**config.mk**
```make
export PLATFORM = asap7
export DESIGN_NAME = collatz_dispatcher
export DESIGN_NICKNAME = d
export VERILOG_FILES = /design/src/rtl/collatz_pkg.sv /design/src/rtl/rr_ptr.sv /design/src/rtl/collatz_dispatcher.sv
export SDC_FILE = /design/constraint.sdc
export NUM_CORES = 1
export LEC_CHECK = 0
export BUFFER_PORTS_ARGS = -buffer_cell BUFx2_ASAP7_75t_R
export CAP_MARGIN = 5
export CELL_PAD_IN_SITES_DETAIL_PLACEMENT = 1
export CELL_PAD_IN_SITES_GLOBAL_PLACEMENT = 1
export CORE_ASPECT_RATIO = 0.5
export CORE_MARGIN = 1
export CORE_UTILIZATION = 37
export CORNER = TC
export DETAILED_ROUTE_END_ITERATION = 16
export PLACE_DENSITY = 0.95
export SETUP_SLACK_MARGIN = 10.0
export SLEW_MARGIN = 30
export SYNTH_ARGS = -nofsm -noshare
export SYNTH_HDL_FRONTEND = slang
export SYNTH_SLANG_ARGS = --single-unit
```
**constraint.sdc**
```tcl
# times in ps, capacitances in fF
create_clock -name clk -period 560 [get_ports clk]
set_input_delay 84 -clock clk [delete_from_list [all_inputs] [get_ports clk]]
set_output_delay 84 -clock clk [all_outputs]
set_load 1 [all_outputs]
```
**src/rtl/collatz_pkg.sv**
```systemverilog
// Shared constants and helpers for the Collatz lane dispatcher.
package collatz_pkg;

    localparam int DATA_W = 32;

    // Result value a lane reports when it cannot produce a trajectory count.
    localparam logic [DATA_W-1:0] COLLATZ_ERR = 32'h2BAD2BAD;

    function automatic int unsigned ptr_next(input int unsigned ptr, input int unsigned n_lanes);
        return (ptr >= n_lanes - 1) ? 0 : ptr + 1;
    endfunction

endpackage

```
**src/rtl/rr_ptr.sv**
```systemverilog
// Wrapping round-robin pointer over 0..N-1, stepped once per advance pulse.
module rr_ptr
    import collatz_pkg::*;
#(
    parameter int N = 4,
    parameter int W = 2
) (
    input  logic         clk,
    input  logic         rst,
    input  logic         advance,
    output logic [W-1:0] ptr
);

    // NOTE: state registers use non-blocking assignments so every flop samples pre-edge values.
    always_ff @(posedge clk or negedge rst) begin
        if (!rst) begin
            ptr <= '0;
        end else if (advance) begin
            ptr <= W'(ptr_next(32'(ptr), N));
        end
    end

endmodule

```
**src/rtl/collatz_dispatcher.sv**
```systemverilog
// Round-robin dispatcher for a pool of Collatz lanes; results leave in input order
// through one registered output stage.
module collatz_dispatcher
    import collatz_pkg::*;
#(
    parameter int N_LANES = 4,
    parameter int LANE_W  = 2
) (
    input  logic                      clk,
    input  logic                      rst,
    input  logic                      enable,
    input  logic [DATA_W-1:0]         in_TDATA,
    input  logic                      in_TVALID,
    output logic                      in_TREADY,
    output logic [DATA_W*N_LANES-1:0] lane_TDATA,
    output logic [N_LANES-1:0]        lane_TVALID,
    input  logic [N_LANES-1:0]        lane_TREADY,
    input  logic [DATA_W*N_LANES-1:0] res_TDATA,
    input  logic [N_LANES-1:0]        res_TVALID,
    output logic [N_LANES-1:0]        res_TREADY,
    output logic [DATA_W-1:0]         out_TDATA,
    output logic                      out_TVALID,
    input  logic                      out_TREADY,
    output logic                      idle,
    output logic [31:0]               done_count,
    output logic [15:0]               err_count,
    output logic                      stray_err
);

    logic [LANE_W-1:0]  dp;
    logic [LANE_W-1:0]  cp;
    logic [N_LANES-1:0] busy;
    logic [N_LANES-1:0] busy_next;

    logic              dp_busy;
    logic              dp_ready;
    logic              cp_busy;
    logic              cp_valid;
    logic [DATA_W-1:0] cp_data;

    logic dispatch_fire;
    logic collect_fire;
    logic out_free;
    logic out_fire;
    logic stray_hit;

    // NOTE: every signal written here gets a default first, so no path leaves a latch behind.
    always_comb begin
        dp_busy  = 1'b0;
        dp_ready = 1'b0;
        cp_busy  = 1'b0;
        cp_valid = 1'b0;
        cp_data  = '0;
        for (int i = 0; i < N_LANES; i++) begin
            if (LANE_W'(i) == dp) begin
                dp_busy  = busy[i];
                dp_ready = lane_TREADY[i];
            end
            if (LANE_W'(i) == cp) begin
                cp_busy  = busy[i];
                cp_valid = res_TVALID[i];
                cp_data  = res_TDATA[DATA_W*i +: DATA_W];
            end
        end
    end

    assign in_TREADY     = enable && !dp_busy && dp_ready;
    assign dispatch_fire = in_TVALID && in_TREADY;
    assign out_free      = !out_TVALID || out_TREADY;
    assign collect_fire  = cp_busy && cp_valid && out_free;
    assign out_fire      = out_TVALID && out_TREADY;
    assign stray_hit     = |(res_TVALID & ~busy);
    assign lane_TDATA    = {N_LANES{in_TDATA}};
    assign idle          = (busy == '0) && !out_TVALID;

    // Busy is read from the current register, so a lane freed this cycle is only
    // offered to the dispatcher from the next cycle on.
    always_comb begin
        lane_TVALID = '0;
        res_TREADY  = '0;
        busy_next   = busy;
        for (int i = 0; i < N_LANES; i++) begin
            lane_TVALID[i] = enable && in_TVALID && !busy[i] && (LANE_W'(i) == dp);
            res_TREADY[i]  = (LANE_W'(i) == cp) && busy[i] && out_free;
            if (dispatch_fire && (LANE_W'(i) == dp)) begin
                busy_next[i] = 1'b1;
            end
            if (collect_fire && (LANE_W'(i) == cp)) begin
                busy_next[i] = 1'b0;
            end
        end
    end

    rr_ptr #(
        .N (N_LANES),
        .W (LANE_W)
    ) u_dp_ptr (
        .clk     (clk),
        .rst     (rst),
        .advance (dispatch_fire),
        .ptr     (dp)
    );

    rr_ptr #(
        .N (N_LANES),
        .W (LANE_W)
    ) u_cp_ptr (
        .clk     (clk),
        .rst     (rst),
        .advance (collect_fire),
        .ptr     (cp)
    );

    always_ff @(posedge clk or negedge rst) begin
        if (!rst) begin
            busy <= '0;
        end else begin
            busy <= busy_next;
        end
    end

    // Output register: loads on collect, otherwise drains when the sink accepts.
    always_ff @(posedge clk or negedge rst) begin
        if (!rst) begin
            out_TDATA  <= '0;
            out_TVALID <= 1'b0;
        end else if (collect_fire) begin
            out_TDATA  <= cp_data;
            out_TVALID <= 1'b1;
        end else if (out_TREADY) begin
            out_TVALID <= 1'b0;
        end
    end

    always_ff @(posedge clk or negedge rst) begin
        if (!rst) begin
            done_count <= '0;
            err_count  <= '0;
        end else if (out_fire) begin
            done_count <= done_count + 32'd1;
            if ((out_TDATA == COLLATZ_ERR) && (err_count != 16'hFFFF)) begin
                err_count <= err_count + 16'd1;
            end
        end
    end

    always_ff @(posedge clk or negedge rst) begin
        if (!rst) begin
            stray_err <= 1'b0;
        end else if (stray_hit) begin
            stray_err <= 1'b1;
        end
    end

endmodule

```
==> results of run 1 <==
## Yosys cell counts, drive strengths merged (2+ instances only)
| library cell | instances | area (um^2) |
|---|---|---|
| AND2 | 14 | 1.22 |
| AND3 | 14 | 1.22 |
| AND4 | 2 | 0.204 |
| AND5 | 5 | 0.583 |
| AO21 | 4 | 0.350 |
| AOI21 | 3 | 0.350 |
| BUF | 160 | 11.8 |
| DFFASRHQN | 90 | 34.1 |
| INV | 157 | 6.87 |
| NAND2 | 69 | 6.04 |
| NOR2 | 9 | 0.787 |
| OA21 | 4 | 0.408 |
| OA211 | 64 | 7.46 |
| OAI21 | 42 | 4.90 |
| OR2 | 10 | 0.904 |
| OR3 | 59 | 5.16 |
| OR4 | 19 | 1.98 |
| OR5 | 9 | 1.05 |
| XNOR2 | 40 | 6.52 |
## through the flow
step,power [mW],area [um^2]
floorplan,0.196,96.3
global placement,0.207,104
detailed placement,0.208,104
CTS,0.358,107
global route,0.367,108
finish,0.357,108
## where the power goes
| group | internal, mW | leakage (nW) | switching (mW) | total [mW] |
|---|---|---|---|---|
| Combinational | 0.0266 | 70.9 | 0.0250 | 0.0516 |
| Clock | 0.0812 | 3.50 | 0.0713 | 0.153 |
| Sequential | 0.149 | 16.7 | 0.00331 | 0.153 |
## per-layer routing
metal,track usage,vias up
M7,0,-
M6,0.00345,0
M5,0.0545,42
M4,0.0304,364
M3,0.198,519
M2,0.157,3820
M1,-,2622
## critical path, stage by stage, from the launching register on
cell and delay [ps]:
DFFASRHQNx1 113, INVx1 52, AND3x1 29, OA21x2 29
OAI21x1 40, INVx2 83, OAI21x1 29
## layout make-up
| type | count | area share |
|---|---|---|
| repair buffers | 240 | 0.171 |
| multi-input cells | 370 | 0.366 |
| flip-flops and latches | 90 | 0.315 |
| clock buffers | 13 | 0.0206 |
| tie cells | 90 | 0.0364 |
| inverters | 157 | 0.0636 |
| clock inverters | 3 | 0.00512 |
| well taps | 82 | 0.0221 |
## path summary, 6_finish.rpt
check | endpoint | slack [ps]
worst max register to register | out_TDATA[9] | 150
max in group asynchronous | out_TDATA[2] | 367
worst min register to register | out_TDATA[30] | 56
worst min-delay path | out_TDATA[30] | 56
min in group asynchronous | done_count[9] | 58
worst max-delay path | out_TDATA[9] | 150
## flip-flops by register name, summed over array words and instances, names as in the netlist
register / count
busy: 4
u_dp_ptr.ptr: 2
out_TDATA: 32
u_cp_ptr.ptr: 2
out_TVALID: 1
stray_err: 1
err_count: 16
done_count: 32
## cell families (layout without fill, tap and decap cells)
family / Yosys count / count (layout) / share of synthesized area
flops: 90 / 90 / 0.369
xor+xnor: 40 / 40 / 0.0705
simple gates: 211 / 211 / 0.209
buf+inv: 317 / 413 / 0.202
compound gates: 119 / 119 / 0.149
other cells: 1 / 90 / 0.000473
==> impl_metrics.tcl, run 1 <==
set metrics [dict create \
    outcome "complete, no violations" \
    fmax_ghz 2.44 \
    min_path_type "register to register" \
    ant_nets 0 \
    peakVddDrop_mv 1.40 \
    wire_per_inst_um 2.31 \
    max_slew_margin 0.385 \
    critPathLaunch "u_cp_ptr.ptr[0]" \
    multi_input_area_um2 39.6 \
    core_um2 247 \
    setup_violations 0 \
    clockBufferDepth 2 \
    final_cell_mix "BUFx2, INVx1, DFFASRHQNx1, TIEHIx1, NAND2x1" \
    power.density_nw_per_um2 3300 \
    whs_ps 55.8 \
    reg2reg_depth 6 \
    clock_latency_ps 57 \
    dp_hpwl_um 1940 \
    cts-root-buf "BUFx8" \
    syn_avg_cell_area_um2 0.119 \
    clkTransAtPathRegs_ps 18 \
    cts_sinks 90 \
    post_cts.repair.setup_buffers 0 \
    rsz0062_at_grt "no" \
    fin_crit_sh 0.733 \
    dr_wl_m3_um 1230 \
    overflow 0 \
    seqCellArea_um2 34.1 \
    antenna_cells 0 \
    crit_required_ps 592 \
    preCtsSetupSlack_ps 161 \
    core.rowCount 41 \
    wl_m4_um 205 \
    fin_util 0.438 \
    async_flop_share 1.00 \
    dr_total_vias 7367 \
    cts_tree "done" \
    p_leak_nw 91.1 \
    critPathLaunchType "register" \
    start_util 0.374 \
    yosys_warnings 1 \
    grt_first_pass_wirelength_um 3710 \
    gp_congestion 0.584 \
    placed_cells 1025 \
    synth-main-ff-cell "DFFASRHQNx1" \
    cts_resized 0 \
    maxCapViolations 0 \
    grt_max_degree 120 \
    grt_pass1_vias 7394 \
    firstDrtPassIters 4 \
    ctsHoldBuffers 0 \
    final_common_cell "BUFx2" \
    hold_depth 1 \
    setup-tns-final_ps 0 \
    final-hold-violation-count 0 \
    min_period_ps 410 \
    routed_wl_um 2420 \
    r2r_start "u_cp_ptr.ptr[0]" \
    cp-end-kind "register" \
    top_layer "M6" \
    die_y_um 13.2 \
    yosysSeqAreaShare 0.369 \
    dieArea_um2 321 \
    ios 393 \
    area_growth_pct 17.1 \
    num-fill-cells 1637 \
    synth-seq-cells 90 \
    drt-m2-wl_um 710 \
    worst_slew_pin_slew_ps 197 \
    die_w_um 24.3 \
    syn-cell-area_um2 92.4 \
    final_cells 1045 \
    syn_inst 778 \
    place.port_buffers 232 \
    grtUsageTotal 0.0902 \
    clock_skew_ps 3.94 \
    viasPerCell 7.05 \
    nets 1131 \
    drive_gt1_frac 0.401 \
    numCtsBuffers 9 \
    arrival_ps 443 \
    post-route-drc-count 0 \
    synth_cell_types 28 \
    dr.first_iter.drc_count 130 \
    cp_max_fo 32 \
    drv_slew 0 \
    fin_ws_ps 150 \
    hold_path_startpoint "out_TDATA[30]" \
    htreeDepth 3 \
    crit_type "register to register" \
]
No activity file was read; power rests on OpenSTA's default activity.
==> run 2, diff against run 1 <==
Settings changed: CORE_UTILIZATION 37 to 34, PLACE_DENSITY 0.95 to 0.91.
Clock period 560 ps to 400 ps, I/O delays scaled along.
==> run 2 against run 1 <==
Effect of this change: final cell count up 0.96%; maximum frequency up 5.9%; first-iteration DRC count down 0.77%; final area down 0.31%; critical path type unchanged; power up 35%; largest power group unchanged; via count down 1.6%; clock power up 29%.
==> impl_metrics.tcl, run 2 (same netlist as run 1, synthesis figures left out) <==
set metrics [dict create \
    outcome "complete, no violations" \
    max_slew_margin 0.326 \
    viasPerCell 6.87 \
    dr_total_vias 7247 \
    cts_resized 0 \
    placed_cell_area_um2 105 \
    numCtsBuffers 9 \
    final_cell_mix "BUFx2, INVx1, DFFASRHQNx1, TIEHIx1, NAND2x1" \
    wire_per_inst_um 2.31 \
    critPathLaunchType "register" \
    p_leak_nw 90.0 \
    die_w_um 25.3 \
    r2r_setup_slack_ps 13 \
    ios 393 \
    ctsHoldBuffers 0 \
    r2r_start "out_TDATA[11]" \
    clkTransAtPathRegs_ps 20 \
    slowest_delay_ps 68 \
    slowest_stage "OR4x2" \
    final-hold-violation-count 0 \
    reg2reg_depth 6 \
    setup-tns-final_ps 0 \
    gp_congestion 0.563 \
    worst_slew_pin_slew_ps 216 \
    clock_latency_ps 58 \
    cp-end-kind "register" \
    arrival_ps 426 \
    final_area_um2 108 \
    switchingPower_uw 148 \
    min_path_type "input pin to async pin" \
    clock_skew_ps 4.91 \
    place.port_buffers 232 \
    internal-power_uw 334 \
    dieArea_um2 346 \
    cp_max_fo 12 \
    core_um2 264 \
    die_y_um 13.7 \
    dr.first_iter.drc_count 129 \
    clockBufferDepth 2 \
    maxCapViolations 0 \
    start_util 0.350 \
    overflow 0 \
    crit_required_ps 439 \
    htreeDepth 3 \
    ant_nets 0 \
    peakVddDrop_mv 2.47 \
    power.density_nw_per_um2 4470 \
    area_growth_pct 16.8 \
    fmax_ghz 2.58 \
    reg_top3 "done_count x32, out_TDATA x32, err_count x16" \
    timing.rr.end "err_count[3]" \
    pwr-share-clk 0.410 \
    comb_power_share 0.149 \
    cts_tree "done" \
    rsz0062_at_grt "no" \
    post-route-drc-count 0 \
    grt_pass1_vias 7270 \
    final_common_cell "BUFx2" \
    fin_crit_sh 0.968 \
    grtUsageTotal 0.0845 \
    drv_slew 0 \
    min_period_ps 387 \
    cts-root-buf "BUFx8" \
    grt_first_pass_wirelength_um 3660 \
    drive_gt1_frac 0.406 \
    crit_family "simple AND/OR/NAND/NOR gates" \
    fin_util 0.409 \
    post_cts.repair.setup_buffers 0 \
    worstPathBufferInverterCount 0 \
    dp_hpwl_um 1980 \
    crit_chain "OR4x1 -> OR5x1 -> OR5x1 -> OR4x2 -> OR4x2 -> XNOR2x2" \
    cts_sinks 90 \
    antenna_cells 0 \
    pwr-share-seq 0.442 \
    nets 1139 \
    swShare 0.307 \
    grt_max_degree 117 \
    core.rowCount 42 \
    setup_violations 0 \
    firstDrtPassIters 4 \
    crit_type "register to register" \
    routed_wl_um 2430 \
]
==> run 2: cell count changes in the layout (fill, tap and decap cells not counted), sizes merged <==
cell	delta
BUF	+4
CKINVDC	-1
INV	+5
==> run 2: per-stage QoR <==
step / hold slack, ps / setup slack, ps / instances / power [mW]
floorplan: 38.8 / 51.1 / 867 / 0.274
global placement: 56.4 / 24.0 / 1033 / 0.289
detailed placement: 56.8 / 17.0 / 1033 / 0.291
CTS: 20.5 / 11.1 / 1049 / 0.484
global route: 15.8 / 7.32 / 1055 / 0.497
finish: 15.6 / 12.6 / 1055 / 0.483
==> run 2: power by group through the flow <==
stage               sequential, mW  clock (mW)  combinational [mW]
floorplan                    0.218           0              0.0560
global placement             0.219           0              0.0703
detailed placement           0.219           0              0.0716
CTS                          0.213       0.199              0.0717
global route                 0.213       0.208              0.0760
finish                       0.213       0.198              0.0717
==> run 2: layer usage <==
layer	wire, um	up-vias	track usage	part of all wire
M5	310	58	0.0597	0.13
M2	710	3779	0.144	0.29
M7	0	-	0	0
M4	157	337	0.0219	0.065
M3	1230	432	0.185	0.51
M1	-	2641	-	-
M6	21	0	0.00771	0.0086
==> run 2: worst max-delay path by stage <==
stage | to | start | cells after the start | slack [ps]
after floorplan | err_count[2] | out_TDATA[11] | 7 | 51
after global placement | err_count[3] | out_TDATA[11] | 6 | 24
after detailed placement | err_count[3] | out_TDATA[11] | 6 | 17
after CTS | err_count[3] | out_TDATA[11] | 6 | 11
after global routing | err_count[3] | out_TDATA[11] | 6 | 7
final | err_count[3] | out_TDATA[11] | 6 | 13
==> run 2: layout make-up <==
class	instances	area, um^2
clock inverter	7	0.758
fill	1754	156
tap	84	2.45
tie	90	3.94
clock buffer	9	1.57
sequential	90	34.1
multi-input combinational	370	39.6
inverter	157	6.88
timing repair buffer	248	18.6
==> run 2: worst register-to-register path: stages, from the launching register on <==
cell         delay (ps)
DFFASRHQNx1          64
OR4x1                42
OR5x1                52
OR5x1                58
OR4x2                69
OR4x2                54
XNOR2x2              31
==> run 3, diff against run 2 <==
Settings changed: CAP_MARGIN 5 to 20, CORE_MARGIN 1 to 0.75.
==> run 3 against run 2 <==
Effect of this change: via count rose by 0.11%; power shrank 0.76%; setup slack better by 11 ps; sequential power about the same; sequential share of layout area decreased by 0.23 points; critical path depth is the same; global-route usage about the same; hold slack improved by 3.8 ps; register-to-register slack better by 11 ps; sequential cell count did not move; final cell count up 0.19%; critical path type unchanged; critical endpoint unchanged; largest power group unchanged.
==> impl_metrics.tcl, run 3 (same netlist as run 1, synthesis figures left out) <==
set metrics [dict create \
    grt_max_degree 121 \
    die_w_um 24.8 \
    num-fill-cells 1743 \
    clock_skew_ps 4.00 \
    cts_tree "done" \
    peakVddDrop_mv 2.54 \
    clkTransAtPathRegs_ps 18 \
    firstDrtPassIters 3 \
    min_period_ps 376 \
    clockBufferDepth 2 \
    min_path_type "input pin to async pin" \
    worst_slew_pin_slew_ps 188 \
    maxCapViolations 0 \
    gp_congestion 0.554 \
    setup-tns-final_ps 0 \
    grtUsageTotal 0.0849 \
    ios 393 \
    crit_required_ps 438 \
    dp_hpwl_um 1880 \
    fin_util 0.412 \
    slowest_delay_ps 63 \
    rsz0062_at_grt "no" \
    grt_pass1_vias 7351 \
    power.density_nw_per_um2 4410 \
    slowest_stage "OR4x2" \
    placed_cells 1033 \
    ant_nets 0 \
    area_growth_pct 17.6 \
    seqCellArea_um2 34.1 \
    numCtsBuffers 9 \
    cp_max_fo 7 \
    fmax_ghz 2.66 \
    outcome "complete, no violations" \
    p_leak_nw 92.4 \
    clock_latency_ps 56 \
    die_y_um 13.2 \
    overflow 0 \
    grt_first_pass_wirelength_um 3580 \
    crit_family "simple AND/OR/NAND/NOR gates" \
    crit_type "register to register" \
    fin_crit_sh 0.941 \
    post-route-drc-count 0 \
    final_common_cell "BUFx2" \
    place.port_buffers 232 \
    arrival_ps 414 \
    critPathLaunchType "register" \
    htreeDepth 3 \
    final_cell_mix "BUFx2, INVx1, DFFASRHQNx1, TIEHIx1, NAND2x1" \
    multi_input_area_um2 39.7 \
    routed_wl_um 2330 \
    setup_violations 0 \
    viasPerCell 6.86 \
    wire_per_inst_um 2.21 \
    core.rowCount 42 \
    final_cells 1057 \
    core_um2 264 \
    start_util 0.350 \
    cts_resized 0 \
    dr_total_vias 7255 \
    final-hold-violation-count 0 \
    cts_sinks 90 \
    max_slew_margin 0.413 \
    cp-end-kind "register" \
    reg_top3 "done_count x32, out_TDATA x32, err_count x16" \
    whs_ps 19.4 \
    drv_slew 0 \
    dr.first_iter.drc_count 116 \
    worstPathBufferInverterCount 0 \
    crit_chain "OR4x1 -> OR5x1 -> OR5x1 -> OR4x2 -> OR4x2 -> XNOR2x2" \
    dieArea_um2 326 \
    antenna_cells 0 \
    nets 1141 \
    cts-root-buf "BUFx8" \
    drive_gt1_frac 0.406 \
]
-- run 3: changes by cell type in the layout (fill, tap and decap cells not counted), sizes merged --
cell,delta
BUF,+3
INV,-2
OR4,+1
-- run 3: what timing repair did --
action                                  in CTS  in global routing
setup buffers                                0                  5
endpoints found under the setup margin       0                  2
hold buffers                                 0                  0
-- run 3: per-stage QoR --
step / area (um^2) / setup WS, ps / power, mW
after floorplan: 96.3 / 51.1 / 0.274
after global placement: 105 / 18.0 / 0.290
after detailed placement: 105 / 14.3 / 0.291
after CTS: 107 / 10.1 / 0.481
after global routing: 109 / 18.4 / 0.494
final: 109 / 23.6 / 0.479
-- run 3: final timing paths --
kind                                     from  slack [ps]  depth (start not counted)        endpoint
worst max-delay path            out_TDATA[11]          24                          6    err_count[3]
worst min-delay path                      rst          19                          1  done_count[29]
worst max register to register  out_TDATA[11]          24                          6    err_count[3]
worst min register to register  out_TDATA[10]          56                          1   out_TDATA[10]
max in group asynchronous                 rst         260                          2    out_TDATA[2]
min in group clk                res_TVALID[3]          37                          3         busy[3]
-- run 3: where the power goes --
group          switching (mW)  internal, mW
Combinational          0.0345        0.0376
Sequential            0.00456         0.209
Clock                  0.0993        0.0940
-- run 3: final cells by class --
type,count,area share
multi-input cells,371,0.365
flip-flops and latches,90,0.314
repair buffers,249,0.178
inverters,157,0.0633
tie cells,90,0.0362
well taps,84,0.0225
clock buffers,11,0.0168
clock inverters,5,0.00429
-- run 3: per-layer routing --
layer / wire length, um / track usage
M2: 734 / 0.156
M4: 152 / 0.0241
M3: 1200 / 0.185
M5: 222 / 0.0451
M6: 18 / 0.00656
M7: 0 / 0
